File: src/rtl/spi_pkg.sv
// rtl/spi_pkg.sv - shared FSM states and width default for the SPI shift engine
package spi_pkg;

    localparam int SPI_DWIDTH_DEFAULT = 8;

    typedef enum logic [1:0] {
        IDLE = 2'd0,
        LOAD = 2'd1,
        XFER = 2'd2,
        DONE = 2'd3
    } spi_state_t;

endpackage

File: src/rtl/spi_bit_counter.sv
// rtl/spi_bit_counter.sv - clearable bit counter with terminal-count flag
// Ports:
//   Sample_clk  clock, rising edge
//   rst         asynchronous active-low reset
//   i_clear     zero the count
//   i_inc       advance the count by one
//   o_last      count currently equals DWIDTH-1 (next increment completes a word)
module spi_bit_counter #(
    parameter int DWIDTH = 8
) (
    input  logic Sample_clk,
    input  logic rst,
    input  logic i_clear,
    input  logic i_inc,
    output logic o_last
);

    localparam int CW = $clog2(DWIDTH) + 1;

    logic [CW-1:0] r_count;

    always_ff @(posedge Sample_clk or negedge rst) begin
        if (!rst) begin
            r_count <= '0;
        end else if (i_clear) begin
            r_count <= '0;
        end else if (i_inc) begin
            r_count <= r_count + 1'b1;
        end
    end

    assign o_last = (r_count == CW'(DWIDTH - 1));

endmodule

File: src/rtl/spi_shift_engine.sv
// rtl/spi_shift_engine.sv - SPI data shift engine with TX/RX buffers and status flags
// Ports:
//   Sample_clk, rst            clock and asynchronous active-low reset
//   sample_en, shift_en        SCK sample / shift edge strobes
//   start, dord                begin transfer, bit order (1 = LSB first)
//   Data_in, Data_out          serial in / registered serial out
//   SPDR_wr_en, SPDR_in        CPU write to TX buffer
//   SPDR_rd_en, SPDR_out       CPU read of RX buffer (read clears flags)
//   busy, spif, wcol, rx_ovr   status
module spi_shift_engine
    import spi_pkg::*;
#(
    parameter int DWIDTH = SPI_DWIDTH_DEFAULT
) (
    input  logic              rst,
    input  logic              Sample_clk,
    input  logic              sample_en,
    input  logic              shift_en,
    input  logic              start,
    input  logic              dord,
    input  logic              Data_in,
    output logic              Data_out,
    input  logic              SPDR_wr_en,
    input  logic [DWIDTH-1:0] SPDR_in,
    input  logic              SPDR_rd_en,
    output logic [DWIDTH-1:0] SPDR_out,
    output logic              busy,
    output logic              spif,
    output logic              wcol,
    output logic              rx_ovr
);

    spi_state_t        r_state;
    spi_state_t        w_next_state;
    logic [DWIDTH-1:0] r_tx_buf;
    logic [DWIDTH-1:0] r_rx_buf;
    logic [DWIDTH-1:0] r_shift_reg;
    logic              r_dord;
    logic              r_data_out;
    logic              r_spif;
    logic              r_wcol;
    logic              r_rx_ovr;

    logic              w_busy;
    logic              w_sample;
    logic              w_shift;
    logic              w_last;
    logic [DWIDTH-1:0] w_shifted;
    logic              w_out_cur;
    logic              w_out_post;

    assign w_busy   = (r_state != IDLE);
    assign w_sample = (r_state == XFER) && sample_en;
    assign w_shift  = (r_state == XFER) && shift_en;

    // Outgoing end is the MSB for MSB-first and the LSB for LSB-first;
    // received bits enter at the opposite end.
    assign w_shifted  = r_dord ? {Data_in, r_shift_reg[DWIDTH-1:1]}
                               : {r_shift_reg[DWIDTH-2:0], Data_in};
    assign w_out_cur  = r_dord ? r_shift_reg[0] : r_shift_reg[DWIDTH-1];
    assign w_out_post = r_dord ? w_shifted[0]   : w_shifted[DWIDTH-1];

    spi_bit_counter #(
        .DWIDTH (DWIDTH)
    ) u_bit_counter (
        .Sample_clk (Sample_clk),
        .rst        (rst),
        .i_clear    (r_state == LOAD),
        .i_inc      (w_sample),
        .o_last     (w_last)
    );

    always_ff @(posedge Sample_clk or negedge rst) begin
        if (!rst) begin
            r_state <= IDLE;
        end else begin
            r_state <= w_next_state;
        end
    end

    always_comb begin
        w_next_state = r_state;
        case (r_state)
            IDLE:    if (start) w_next_state = LOAD;
            LOAD:    w_next_state = XFER;
            XFER:    if (w_sample && w_last) w_next_state = DONE;
            DONE:    w_next_state = IDLE;
            default: w_next_state = IDLE;
        endcase
    end

    always_ff @(posedge Sample_clk or negedge rst) begin
        if (!rst) begin
            r_tx_buf    <= '0;
            r_rx_buf    <= '0;
            r_shift_reg <= '0;
            r_dord      <= 1'b0;
            r_data_out  <= 1'b0;
            r_spif      <= 1'b0;
            r_wcol      <= 1'b0;
            r_rx_ovr    <= 1'b0;
        end else begin
            if (r_state == IDLE && SPDR_wr_en) begin
                r_tx_buf <= SPDR_in;
            end

            if (r_state == LOAD) begin
                r_shift_reg <= r_tx_buf;
                r_dord      <= dord;
                r_data_out  <= dord ? r_tx_buf[0] : r_tx_buf[DWIDTH-1];
            end

            if (w_sample) begin
                r_shift_reg <= w_shifted;
            end

            // A coincident sample moves the word first, so the output must
            // present the bit that is outgoing after that move.
            if (w_shift) begin
                r_data_out <= w_sample ? w_out_post : w_out_cur;
            end

            if (r_state == DONE) begin
                r_rx_buf <= r_shift_reg;
            end

            // Setting a flag takes priority over a clearing read in the same cycle.
            if (r_state == DONE) begin
                r_spif <= 1'b1;
            end else if (SPDR_rd_en) begin
                r_spif <= 1'b0;
            end

            if (r_state == DONE && r_spif) begin
                r_rx_ovr <= 1'b1;
            end else if (SPDR_rd_en) begin
                r_rx_ovr <= 1'b0;
            end

            if (SPDR_wr_en && w_busy) begin
                r_wcol <= 1'b1;
            end else if (SPDR_rd_en) begin
                r_wcol <= 1'b0;
            end
        end
    end

    assign Data_out = r_data_out;
    assign SPDR_out = r_rx_buf;
    assign busy     = w_busy;
    assign spif     = r_spif;
    assign wcol     = r_wcol;
    assign rx_ovr   = r_rx_ovr;

endmodule

File: config.mk
export PLATFORM = ihp-sg13g2
export DESIGN_NAME = spi_shift_engine
export DESIGN_NICKNAME = d
export VERILOG_FILES = /design/src/rtl/spi_pkg.sv /design/src/rtl/spi_bit_counter.sv /design/src/rtl/spi_shift_engine.sv
export SDC_FILE = /design/constraint.sdc
export NUM_CORES = 1
export LEC_CHECK = 0
export BUFFER_PORTS_ARGS = -buffer_cell sg13g2_buf_2
export CORE_MARGIN = 24
export CORE_UTILIZATION = 35
export CTS_BUF_LIST = sg13g2_buf_2 sg13g2_buf_4 sg13g2_buf_8
export CTS_CLUSTER_DIAMETER = 150
export DETAILED_ROUTE_END_ITERATION = 16
export HOLD_SLACK_MARGIN = 0.1
export PLACE_DENSITY = 0.65
export SLEW_MARGIN = 40
export SYNTH_ARGS = -nofsm -noshare
export SYNTH_HDL_FRONTEND = slang
export SYNTH_SLANG_ARGS = --single-unit
File: constraint.sdc
create_clock -name Sample_clk -period 2.2 [get_ports Sample_clk]
set_input_delay 0.22 -clock Sample_clk [delete_from_list [all_inputs] [get_ports Sample_clk]]
set_output_delay 0.22 -clock Sample_clk [all_outputs]
set_load 0.02 [all_outputs]
== Word-level counts from Yosys, hierarchy flattened ==
Cells that the tools add are included.

* Register bits: 35
* Input port bits: 17

* Reduce and logical (&&, ||, !) cells: 14
* Multiplexer cells: 18
* $add $sub $neg: 1
* Equal/unequal tests: 6

{| class="wikitable"
|+ Operators with widths
! kind !! count
|-
| 2-to-1 mux 8 bit || 3
|-
| nonzero test 2 bit || 6
|-
| 2-to-1 mux 1 bit || 10
|-
| 2-to-1 mux 4 bit || 2
|-
| one-hot mux 2 bit (4 select lines) || 1
|-
| logical AND 1 bit || 6
|-
| adder 4 x 1 -> 4 bit, second input constant || 1
|-
| == test 2 bit, second input constant || 2
|-
| == test 4 x 3 -> 1 bit, second input constant || 1
|-
| 2-to-1 mux 2 bit || 2
|-
| == test 2 x 1 -> 1 bit, second input constant || 1
|-
| zero test 2 bit || 1
|-
| inequality test 2 x 1 -> 1 bit, second input constant || 1
|-
| inequality test 2 bit, second input constant || 1
|-
| AND reduction 2 bit || 1
|}

== Depth between registers and ports, before layout ==
Gate-level depths: netlist of the first run.

* Depth in word-level cells: 5
* Gate-level depth with buffers: 6
* Depth with buffers taken out: 4

== Cells and area by module ==
A second synthesis of the first run with hierarchy kept.

* Cell total of the unflattened synthesis: 127
* Area total of the unflattened synthesis: 2,897.3 µm²

{| class="wikitable"
|+ By module, submodules not included
! module !! seq. area each (µm²) !! instances !! area an instance (µm²) !! cells an instance
|-
| spi_shift_engine || 1,518.7 || 1 || 2,567.0 || 110
|-
| spi_bit_counter || 196.0 || 1 || 330.2 || 17
|}

== Worst setup path before layout of the first run ==
OpenSTA, ideal clock, no wires.

* Path kind: reg2reg
* Start: register r_state[0]
* End: register u_bit_counter.r_count[3]
* Stages on the path, launching flop included: 6
* Library setup time: 115 ps
* Path slack: 1,410 ps
* Buffers on the path: 1
* Period minus slack after synthesis: 790 ps
* Data arrival time: 675 ps
* Cells stage by stage: dfrbpq_1 -> nand2b_1 -> buf_4 -> nor3_2 -> mux2_1 -> inv_1

* Longest elaborated chain between the ends: 3

{| class="wikitable"
|+ RTL lines
! item !! line !! RTL
|-
| start: declaration || spi_shift_engine.sv:33 || <nowiki>spi_state_t r_state;</nowiki>
|-
| start signal: assignment || spi_shift_engine.sv:77 || <nowiki>r_state <= w_next_state;</nowiki>
|-
| == test 2 bit || spi_shift_engine.sv:53 || <nowiki>assign w_sample = (r_state == XFER) && sample_en;</nowiki>
|-
| logical AND 1 bit || spi_shift_engine.sv:53 ||
|-
| nonzero test 2 bit (no source line) || -- ||
|-
| end signal: assignment || spi_bit_counter.sv:28 || <nowiki>r_count <= r_count + 1'b1;</nowiki>
|-
| end: declaration || spi_bit_counter.sv:20 || <nowiki>logic [CW-1:0] r_count;</nowiki>
|}

Parallel ways exist; a longest one is shown, timed or not.
A chain may end at the register's enable or synchronous reset.

== Worst setup path in the final report of the first run ==
* Start: register r_state[1]
* End: output port busy

* Longest elaborated chain between the ends: 1

{| class="wikitable"
|+ RTL lines
! item !! line !! RTL
|-
| nonzero test 2 bit || spi_shift_engine.sv:52 || <nowiki>assign w_busy = (r_state != IDLE);</nowiki>
|-
| end: declaration || spi_shift_engine.sv:27 || <nowiki>output logic busy,</nowiki>
|}

Every way passes these cells.

==> results.md, run 1 <==
- Setup violations remaining at the end of the flow were counted as 0.
- The CTS tree is built.
- The clock passes through at most 2 buffers.
- Of the total synthesized cell area, the portion taken by XOR and XNOR cells is less than 1%.
- The sequential share of power is between 50% and 60%.
- The average vias per placed instance is about 5.7.
- The final setup TNS is 0 ns.
- The cell sitting at the root of the clock tree is a sg13g2_buf_4.
- The number of buffers added by the clock tree synthesis step is 9.
- Once placement finished, the instance area stood at 3440 µm².
- Setup repair after global routing left no endpoint under its margin.
- The internal cell power is 1.82 mW.
- By area the synthesized netlist is led by sg13g2_dfrbpq_1 53%, sg13g2_mux2_1 16%, sg13g2_a21oi_1 7.0%.
- The tap cell count is 0.
- The number of levels the H-tree was split into is 3.
- The maximum single-stage delay on the critical path is 0.25 ns.
- The clock sink total is 35.
- The tool flagged a number of max-cap violations equal to 0.
- Sequential cells were found to cover 52.9% of the synthesized design area.
- The area of the placeable core is just under 9000 µm².
- The number of gates given a new drive strength after cts is 0.
- The portion of synthesized area spent on multiplexers is between 10% and 20%.
- Routability-driven placement finished with a final weighted congestion of 0.460.
- The remaining routing DRC violations is 0.
- Net switching is around a quarter of the power.
- The slew at the pin closest to its max-slew limit is 0.226 ns.
- For this design the top-level I/O count stands at 30.
- The final critical path time including I/O delays and setup is around 1.2 ns.
- Of the total synthesized cell area, the portion taken by AND, OR, NAND and NOR gates is 15.0%.
- On the final layout, the worst hold slack is 0.154 ns.
- Across every metal layer, demand over resource in global routing totals around 3.5%.
- The part of the cycle the worst path needs is 56.5%.
- After synthesis the netlist holds a flip-flop and latch count of 35.
- A synthesized cell averages 19.3 µm².
- The total power density per cell area is 687 nW/µm².
- The worst slew slack as a fraction of its limit is roughly nine tenths.
- The die covers 20800 µm².
- The flow ran to the end, and the final reports show no timing, DRC or antenna violations.
- In this run the worst path has a maximum fanout of 8.
- The pre-antenna-repair detailed-routing pass consisted of 4 iterations.
- The type of the worst min-delay path is primary input to flip-flop.
- For this run, the number of Yosys warnings is 1.
- In the synthesized netlist, the number of instances is approximately 170.
- The number of antenna violations at the first check in global routing is 0.
- The first global-routing pass estimated 8.11 mm of wire.
- The largest net degree at the start of global routing is 9.
- The die width is 144 µm.
- The clock group share of total power is about 12%.
- The number of hold-repair buffers added at the cts stage is 0.
- Counting every net in the synthesized netlist gives 185.
- The worst-path cell with the longest stage delay is sg13g2_dfrbpq_1.
- The static leakage is around 340 nW.
- Static timing analysis puts the maximum clock frequency at 0.805 GHz.
- Fill cells in the final layout number between 500 and 600.
- Detailed placement ended at an HPWL of 4.03 mm.
- The category of the worst setup path capture point is a primary output.
- The critical path arrival is around 1 ns.
- The cell type with the highest occurrence count on the critical path is sg13g2_buf_1.
- From synthesis to final layout, the design area changed by 10.9%.
- The number of failing hold endpoints at the final stage came to 0.
- The maximum resistive drop on vdd is 3.94 mV.
- The post-route cell area is around 3600 µm².
- The latest clock arrival within the worst-skew pair is 0.22 ns.
- Buffers added to address setup during post-CTS repair amount to 0.
- The share of total power dissipated in combinational logic is a little under a third.
- The biggest area consumer among synthesized cells is sg13g2_dfrbpq_1.
- The cell area after technology mapping is 3240 µm².
- Traced cell by cell, the critical path runs through buf_1 > buf_1 > nor2_2 > inv_1 > buf_2.
- The number of library cell types mapped by synthesis is 21.
- The classification of the worst setup path is flip-flop to primary output.
- The leftover overflow at the end of global routing is 0.
- Cells with a size suffix above 1 make up 19.0% of the layout.
- The total power after layout is 2.47 mW.
- The via count of the first global-routing pass is 1338.
- The detailed router finished its first iteration with 85 violations.
- The number of max-fanout violations in the final report came to 0.
- The number of slew-limit violations in the final report was 0.
- Dividing the detail-routed wire length by the instance count gives 23.4 µm.
- For this block, the via count after detailed routing is approximately 1200.
- The complex-gate fraction of the synthesized area is 10.0%.
- The count of buffers inserted at the top-level ports is 29.
- The final clock skew is 0.00464 ns.
- In this run the biggest area consumer among cell types represents 52.9% of the synthesized area.
- The reported net switching power is 646 µW.
- After clock tree synthesis, the clock-pin slew on the worst setup and hold paths is approximately 0.04 ns.
- The net count reported at finish is 230.
- The floorplan die height is 144 µm.
- The nature of the critical path startpoint is a flip-flop.
- The number of cell rows is 24.
- For the worst setup path, the data required time is 1.98 ns.
- The main combinational cell family by area after synthesis is multiplexers.
- Summed over all layers, the routed wires come to 5.06 mm.
- The number of antenna diodes is 0.
- The initial core utilization is 37.2%.
- The number of routed nets with antenna violations is 0.
-- path summary, 6_finish.rpt --
path	start	end	slack (ns)	depth (start not counted)
worst max-delay path	r_state[1]$_DFFE_PN0P_	busy	0.96	5
worst min-delay path	SPDR_rd_en	spif$_DFFE_PN0P_	0.15	2
worst max register to register	r_state[0]$_DFFE_PN0P_	r_shift_reg[6]$_DFFE_PN0P_	1.09	6
worst min register to register	rx_ovr$_DFFE_PN0P_	rx_ovr$_DFFE_PN0P_	0.30	2
max in group asynchronous	rst	SPDR_out[1]$_DFFE_PN0P_	1.42	3
min in group asynchronous	rst	wcol$_DFFE_PN0P_	0.25	1
-- cells in the final DEF (no fill, tap or decap), drive strengths merged --
cell type / n
buf: 53
dfrbpq: 35
mux2: 28
a21oi: 25
nand2b: 15
nand2: 14
nor2: 11
inv: 8
nor2b: 8
o21ai: 8
nand4: 3
nand3: 3
a21o: 2
nor3: 1
or3: 1
xor2: 1
-- synthesized netlist by cell type (all sizes together) --
master / n
dfrbpq: 35
mux2: 28
a21oi: 25
nand2b: 15
nand2: 14
nor2: 11
buf: 10
nor2b: 8
o21ai: 8
inv: 3
nand3: 3
nand4: 3
a21o: 2
nor3: 1
or3: 1
xor2: 1
-- cell type report --
cell class	instances	area [µm²]	area share, %
timing repair buffer	44	372	10.3
clock buffer	9	131	3.63
multi-input combinational	120	1330	37.1
sequential	35	1710	47.7
clock inverter	5	27.2	0.757
inverter	3	16.3	0.454
-- power by group through the flow --
stage | Clock [mW] | Sequential, mW | Combinational, mW
finish | 0.303 | 1.42 | 0.749
detailed placement | 0 | 1.43 | 0.757
floorplan | 0 | 1.44 | 0.591
global placement | 0 | 1.43 | 0.756
CTS | 0.312 | 1.42 | 0.761
global route | 0.340 | 1.46 | 0.834
-- stage by stage --
stage | utilization [%] | instances | setup WS (ns)
2_1_floorplan | - | 168 | 1.41
3_3_place_gp | 39.5 | 202 | 1.06
3_5_place_dp | 39.5 | 202 | 1.06
4_1_cts | 41.3 | 216 | 0.951
5_1_grt | 41.3 | 216 | 0.833
6_report | 41.3 | 216 | 0.958
-- per-layer routing --
metal / track usage, % / vias to the layer above / wire [µm]
Metal1: - / 697 / -
Metal2: 8.50 / 534 / 2670
Metal3: 5.75 / 6 / 2370
Metal4: 0 / 0 / 24
Metal5: 0 / - / 0
-- cells by family after synthesis --
| kind of cell | count (synthesis) |
|---|---|
| AO/OA/AOI/OAI | 35 |
| XOR/XNOR | 1 |
| buffers and inverters | 13 |
| flip-flops | 35 |
| multiplexers | 28 |
| AND/OR/NAND/NOR | 56 |
-- critical path, delay by kind of cell, from the launching register on --
| kind | cells | cell delay (ns) |
|---|---|---|
| buffers and inverters | 4 | 0.48 |
| DFF | 1 | 0.25 |
| and+or+nand+nor | 1 | 0.07 |
No activity file was read; power rests on OpenSTA's default activity.
==> run 2: changes to the inputs <==
- clock period: 2.2 -> 1.2 ns (I/O delays scaled with it)
==> results.md, run 2 (synthesis gave the netlist of run 1 again) <==
- The largest net degree at the start of global routing is 9.
- The critical register-to-register path endpoint is r_shift_reg[2]$_DFFE_PN0P_.
- Setup violations remaining at the end of the flow were counted as 0.
- The Metal4 wirelength from detailed routing is 77 µm.
- Max-cap violations in this run came to 0.
- STA classifies the critical path endpoint as a flip-flop.
- Along the worst path, the maximum fanout reaches 8.
- The number of post-CTS setup repair buffers is 0.
- The Metal2 wire length is 2.73 mm.
- The clock sink total is 35.
- The worst-path cell with the longest stage delay is sg13g2_dfrbpq_1.
- The flow ran to the end, and the final reports show no timing, DRC or antenna violations.
- The number of slew-limit violations in the final report is 0.
- The worst slew slack as a fraction of its limit is 91.7%.
- The initial core utilization is 37.2%.
- Power spread over the standard cell area amounts to 1200 nW/µm².
- The net count of the finished layout is 246.
- No sink is reached through more buffers than the 2 on the longest clock path.
- At the pin with the least slew margin, the transition time is 0.207 ns.
- The number of iterations in the first detailed-routing pass is 4.
- The worst setup path is launched from a flip-flop.
- In this run the static leakage power is 326 nW.
- The CTS tree is built.
- The core occupancy in the finished layout is 43.9%.
- In the final layout, the share of cells above drive strength 1 is 18.1%.
- The floorplan die height is 144 µm.
- The critical path is of the flip-flop to flip-flop type.
- The number of top-level pins is 30.
- Traced cell by cell, the critical path runs through nand2b_1 > buf_1 > buf_1 > a21oi_1 > a21oi_1 > a21oi_1.
- The critical path arrival is 1.18 ns.
- Leaving out fill and tap cells, the most frequent cells in the layout are 35 x sg13g2_dfrbpq_1, 30 x sg13g2_buf_2, 28 x sg13g2_mux2_1.
- The tap cell count is 0.
- The HPWL after detailed placement is 4.07 mm.
- By instance count, the cell type seen most on the critical path is sg13g2_a21oi_1.
- The commonest non-fill, non-tap cell in the layout is sg13g2_dfrbpq_1.
- The Metal2 layer usage reported by global route is 8.57%.
- Static timing analysis puts the maximum clock frequency at between 0.9 and 1 GHz.
- In this run the register-to-register setup slack is 0.12 ns.
- The number of max-fanout violations in the final report is 0.
- The total length of routed Metal3 wires is ~2.4 mm.
- Once detail routing completed, the nets flagged for antenna violations numbered 0.
- The area growth from synthesis to layout is 17.9%.
- The overall die area is 20800 µm².
- The post-detailed-route wirelength per cell is 22.6 µm.
- After detailed routing, the number of remaining DRC violations is 0.
- The total overflow left after global routing is 0.
- For the final database, setup skew stands at about 0.0065 ns.
- The routing usage on Metal3 is 6.22%.
- Detailed routing inserted a total of approximately 1300 vias.
- The area of the placeable core is 8710 µm².
- For the worst flop-to-flop path, the logic depth is 6.
- The routed design has between 5 and 6 mm of wire.
- The via count of the first global-routing pass is 1403.
- The buffer type at the clock tree root is sg13g2_buf_4.
- Dividing the detail-routed via count by the number of cells gives 5.60.
- At the worst endpoint, the required time is 1.30 ns.
- In the finished design, the share of the clock period the worst path needs comes to 90.2%.
- The number of buffers added by the clock tree synthesis step is 9.
- The number of antenna diodes is 0.
- In the global route stage, overall resource usage came out at 3.64%.
- The type of the worst min-delay path is primary input to async pin.
- After the first detailed-routing iteration, the DRC count stood at 86.
- The die is 144 µm wide.
- The first-pass GRT wire length is roughly 8.5 mm.
- Setup repair after global routing left no endpoint under its margin.
- The number of failing hold endpoints at the final stage came to 0.
- The startpoint identified for the worst register-to-register timing path is r_state[0]$_DFFE_PN0P_.
- The maximum resistive drop on vdd is roughly 8.4 mV.
- The layer flagged by global routing as most heavily used is Metal2.
- The critical path launch point is r_state[0]$_DFFE_PN0P_.
- Port buffering added 29 buffers.
- The latest clock arrival within the worst-skew pair is roughly 0.22 ns.
- In this run the worst setup path terminates at r_shift_reg[2]$_DFFE_PN0P_.
- The total power after layout is 4.58 mW.
- Clock-pin slew was measured on the worst setup and hold paths at 0.04 ns.
- The final estimated routing congestion in global placement is around 0.46.
- In the global route stage, Metal4 resource usage came out at 0%.
- Subtracting the final worst setup slack from the clock period gives 1.08 ns.
- The maximum single-stage delay on the critical path is 0.24 ns.
- Summed over all failing endpoints, the final setup total negative slack is 0 ns.
- The number of levels the H-tree was split into is 3.
- The number of antenna violations at the first check in global routing is 0.
- The number of cell rows is 24.
## run 2: worst min-delay path by stage
stage,from,endpoint,depth (start not counted)
global route,rst,spif$_DFFE_PN0P_,1
finish,rst,spif$_DFFE_PN0P_,1
global placement,SPDR_rd_en,spif$_DFFE_PN0P_,2
CTS,rst,spif$_DFFE_PN0P_,1
detailed placement,SPDR_rd_en,spif$_DFFE_PN0P_,2
floorplan,SPDR_rd_en,spif$_DFFE_PN0P_,1
## run 2: power by group
part	total [mW]	switching [mW]	internal, mW
registers	2.61	0.289	2.32
clock network	0.561	0.274	0.287
logic	1.41	0.638	0.768
## run 2: final cells by class
type                            count  area [µm²]
Fill cell                         541        4890
Sequential cell                    35        1710
Multi-Input combinational cell    120        1330
Timing Repair Buffer               60         599
Clock buffer                        9         131
Clock inverter                      5        27.2
Inverter                            3        16.3
## run 2: layer usage
metal   share of wire [%]  up-vias
Metal2                 52      552
Metal4                1.5        4
Metal3                 46       14
Metal5               0.29        -
Metal1                  -      729
## run 2: worst max-delay path, delay by kind of cell (launching register included)
family	cells	cell delay, ns
buffers and inverters	2	0.36
AO/OA/AOI/OAI	3	0.23
AND/OR/NAND/NOR	1	0.13
flip-flops	1	0.24
## run 2: through the flow
step | setup slack, ns | hold slack [ns] | cells | instance area (µm²)
global route | 0.0225 | 0.110 | 232 | 3820
detailed placement | 0.110 | 0.283 | 206 | 3470
CTS | 0.0950 | 0.123 | 232 | 3820
finish | 0.118 | 0.126 | 232 | 3820
global placement | 0.146 | 0.278 | 206 | 3470
floorplan | 0.410 | 0.202 | 168 | 3240
## run 2: what timing repair did
| action | CTS | global route |
|---|---|---|
| gates resized for setup | 0 | 1 |
| hold buffers | 12 | 0 |
| hold endpoints to repair | 13 | 0 |
| setup endpoints to repair | 0 | 3 |
==> run 3: changes to the inputs <==
- ABC_AREA: unset -> 1
- PLACE_DENSITY: 0.65 -> 0.66
==> results.md, run 3 <==
- The flow ran to the end, and the final reports show no timing, DRC or antenna violations.
- The die width is 138 µm.
- The sequential share of power is around three fifths.
- The setup path with the least slack is of type flip-flop to flip-flop.
- The per-instance average area after synthesis is 17.8 µm².
- The total length of routed Metal3 wires is 2.50 mm.
- The worst hold slack is 0.129 ns.
- The nature of the critical path startpoint is a flip-flop.
- Hold repair after CTS inserted 11 buffers.
- For this block, the routed nets add up to 4.85 mm of wire.
- The proportion of power drawn by combinational gates is roughly 27%.
- In the routed layout, each cell is associated on average with a via count of between 5 and 6.
- In this run the cell area measured after placement is 3160 µm².
- The leftover overflow at the end of global routing is 0.
- By count the netlist is led by 35 x sg13g2_dfrbpq_1, 31 x sg13g2_o21ai_1, 29 x sg13g2_nand2_1.
- The cell area after technology mapping is approximately 2900 µm².
- The number of clock buffers added by TritonCTS is 9.
- The proportion of layout cells with a drive suffix above 1 is between 20% and 30%.
- The post-layout instance count excluding filler cells is 224.
- The most used flip-flop cell after synthesis is sg13g2_dfrbpq_1.
- In this run, synthesis produced a sequential element count of 35.
- The number of routed nets with antenna violations is 0.
- 30 I/O pins were placed.
- The initial core utilization is 36.3%.
- The remaining routing DRC violations is 0.
- The clock sink total is 35.
- TritonCTS built the clock tree.
- The share of Yosys cell area claimed by the top area cell type is 60.2%.
- The biggest area consumer among synthesized cells is sg13g2_dfrbpq_1.
- The sequential-to-total area share from yosys stat is 60.2%.
- In the final timing run, aggregate negative setup slack is 0 ns.
- During tapcell insertion the tool placed 0 well taps.
- Yosys instantiated no cell more often than sg13g2_dfrbpq_1.
- The reported net switching power is 1.11 mW.
- The worst pin sits at a relative slew slack of 91.2%.
- For this block, wires on Metal2 add up to 2.32 mm.
- Walking the worst path, the cells encountered are nor2_2 > inv_1 > nand2_1 > o21ai_1 > dlygate4sd3_1.
- IR analysis of the VDD net gives a maximum drop of roughly 4.3 mV.
- The detailed router placed 1197 vias in this run.
- In the layout the commonest cells are 35 x sg13g2_dfrbpq_1, 31 x sg13g2_o21ai_1, 31 x sg13g2_buf_2.
- Max-cap violations in this run came to 0.
- The count of mapped cells out of synthesis is 160.
- The fmax is ~0.99 GHz.
- The clock group share of total power is around an eighth.
- The type of the worst min-delay path is primary input to async pin.
- For the pin with the worst max-slew slack, the measured transition is 0.220 ns.
- Counting along the longest clock path gives a buffer depth of 2.
- The net count reported at finish is 238.
- The pre-antenna-repair detailed-routing pass consisted of 4 iterations.
- The number of levels the H-tree was split into is 3.
- The number of instances in the placed design is about 200.
- The number of antenna diodes in the final layout is 0.
- The detailed router's first-iteration violation count is 80.
- After legalization and detailed placement, the total HPWL measured approximately 3.8 mm.
- The number of post-CTS setup repair buffers is 0.
- The category of the worst setup path capture point is a flip-flop.
- For the finished layout, the period the worst path requires is 1.01 ns.
- The number of max-fanout violations in the final report is 0.
- The biggest fanout along the worst timing path is 5.
- The clock reaches the later pin of the worst-skew pair after between 0.2 and 0.25 ns.
- The number of gates given a new drive strength after cts is 0.
- The floorplan die height is 138 µm.
- The number of failing hold endpoints at the final stage is 0.
- The overall die area is 19100 µm².
- The critical path arrival is 1.11 ns.
- Internal power comes to 3.07 mW.
- Setup repair after global routing left no endpoint under its margin.
- For this run, the number of Yosys warnings is 1.
- The worst reg-to-reg path cell count is 5.
- For this run, the total global-route usage over all layers was measured as ~3.8%.
- Power spread over the standard cell area amounts to ~1200 nW/µm².
- Compared with the post-synthesis result, the final layout area differs by 23.3%.
- For this design the static power due to leakage is just under 300 nW.
- The first global-routing pass estimated just under 8 mm of wire.
- The final clock skew is 0.00443 ns.
- Detailed routing placed a total of 26 µm of wire on Metal4.
- The final setup violation count is 0.
- Clock-pin slew was measured on the worst setup and hold paths at 0.04 ns.
- The critical path required time is 1.31 ns.
- The largest single stage delay on the critical path is between 0.3 and 0.4 ns.
- The post-detailed-route wirelength per cell is 21.7 µm.
- After floorplanning, the core was sized to cover ~7800 µm².
- The count of buffers inserted at the top-level ports is 29.
- The buffer type at the clock tree root is sg13g2_buf_4.
- In this run switching power makes up 26.6% of total power.
- The number of slew-limit violations in the final report is 0.
- The net count after synthesis is approximately 180.
- The largest net degree at the start of global routing is 9.
- The number of library cell types mapped by synthesis is 24.
- Sorting the synthesized cells by area gives the leading types as sg13g2_dfrbpq_1 60%, sg13g2_o21ai_1 9.9%, sg13g2_nand2_1 7.4%.
- The via count of the first global-routing pass is about 1300.
- The worst-path cell with the longest stage delay is sg13g2_dlygate4sd3_1.
- At the end of routability-driven placement, the weighted congestion stood at 0.497.
- The number of cell rows is 23.
- The part of the cycle the worst path needs is 83.8%.
- Summing all non-filler instances in the final layout gives an area of ~3500 µm².
- The commonest non-fill, non-tap cell in the layout is sg13g2_dfrbpq_1.
- The setup check on the worst reg-to-reg path leaves a slack of 0.19 ns.
- The number of antenna violations at the first check in global routing is 0.
run 3: final cells by class:
cell class	instances	area (µm²)
clock buffer	9	131
fill	483	4330
multi-input combinational	100	963
sequential	35	1710
clock inverter	5	27.2
timing repair buffer	54	557
inverter	21	122
run 3: power by group through the flow:
stage	registers [mW]	clock network, mW	logic, mW
6_report	2.49	0.556	1.13
3_3_place_gp	2.51	0	1.10
2_1_floorplan	2.57	0	0.685
4_1_cts	2.50	0.571	1.15
3_5_place_dp	2.52	0	1.11
5_1_grt	2.54	0.621	1.29
run 3: metrics by stage:
step	worst slack, ns	total power, mW	utilization, %
after global placement	0.305	3.61	40.3
after floorplan	0.468	3.25	-
after detailed placement	0.271	3.63	40.3
final	0.195	4.18	44.8
after global routing	0.147	4.45	44.8
after CTS	0.213	4.22	44.6
run 3: per-layer routing:
layer / global-route usage, % / part of all wire, % / up-vias
Metal2: 8.29 / 48 / 506
Metal4: 0 / 0.54 / 0
Metal5: 0 / 0 / -
Metal3: 6.94 / 52 / 6
Metal1: - / - / 685
run 3: cell families after synthesis:
| family | share of synthesized area (%) |
|---|---|
| compound gates | 15.1 |
| buf+inv | 6.05 |
| flops | 60.2 |
| mux | 4.65 |
| simple gates | 14.0 |
run 3: path summary, 6_finish.rpt:
kind,start,end
min in group Sample_clk,shift_en,Data_out$_DFFE_PN0P_
setup reg to reg,r_state[1]$_DFFE_PN0P_,wcol$_DFFE_PN0P_
hold reg to reg,SPDR_out[4]$_DFFE_PN0P_,SPDR_out[4]$_DFFE_PN0P_
hold / removal,rst,u_bit_counter.r_count[3]$_DFFE_PN0P_
setup / recovery,r_state[1]$_DFFE_PN0P_,wcol$_DFFE_PN0P_
max in group asynchronous,rst,SPDR_out[3]$_DFFE_PN0P_
run 3: critical path: cells and delay by family (launching register included):
family	cells	cell delay (ns)
AND/OR/NAND/NOR	2	0.14
buffers and inverters	2	0.45
flip-flops	1	0.26
AO/OA/AOI/OAI	1	0.04
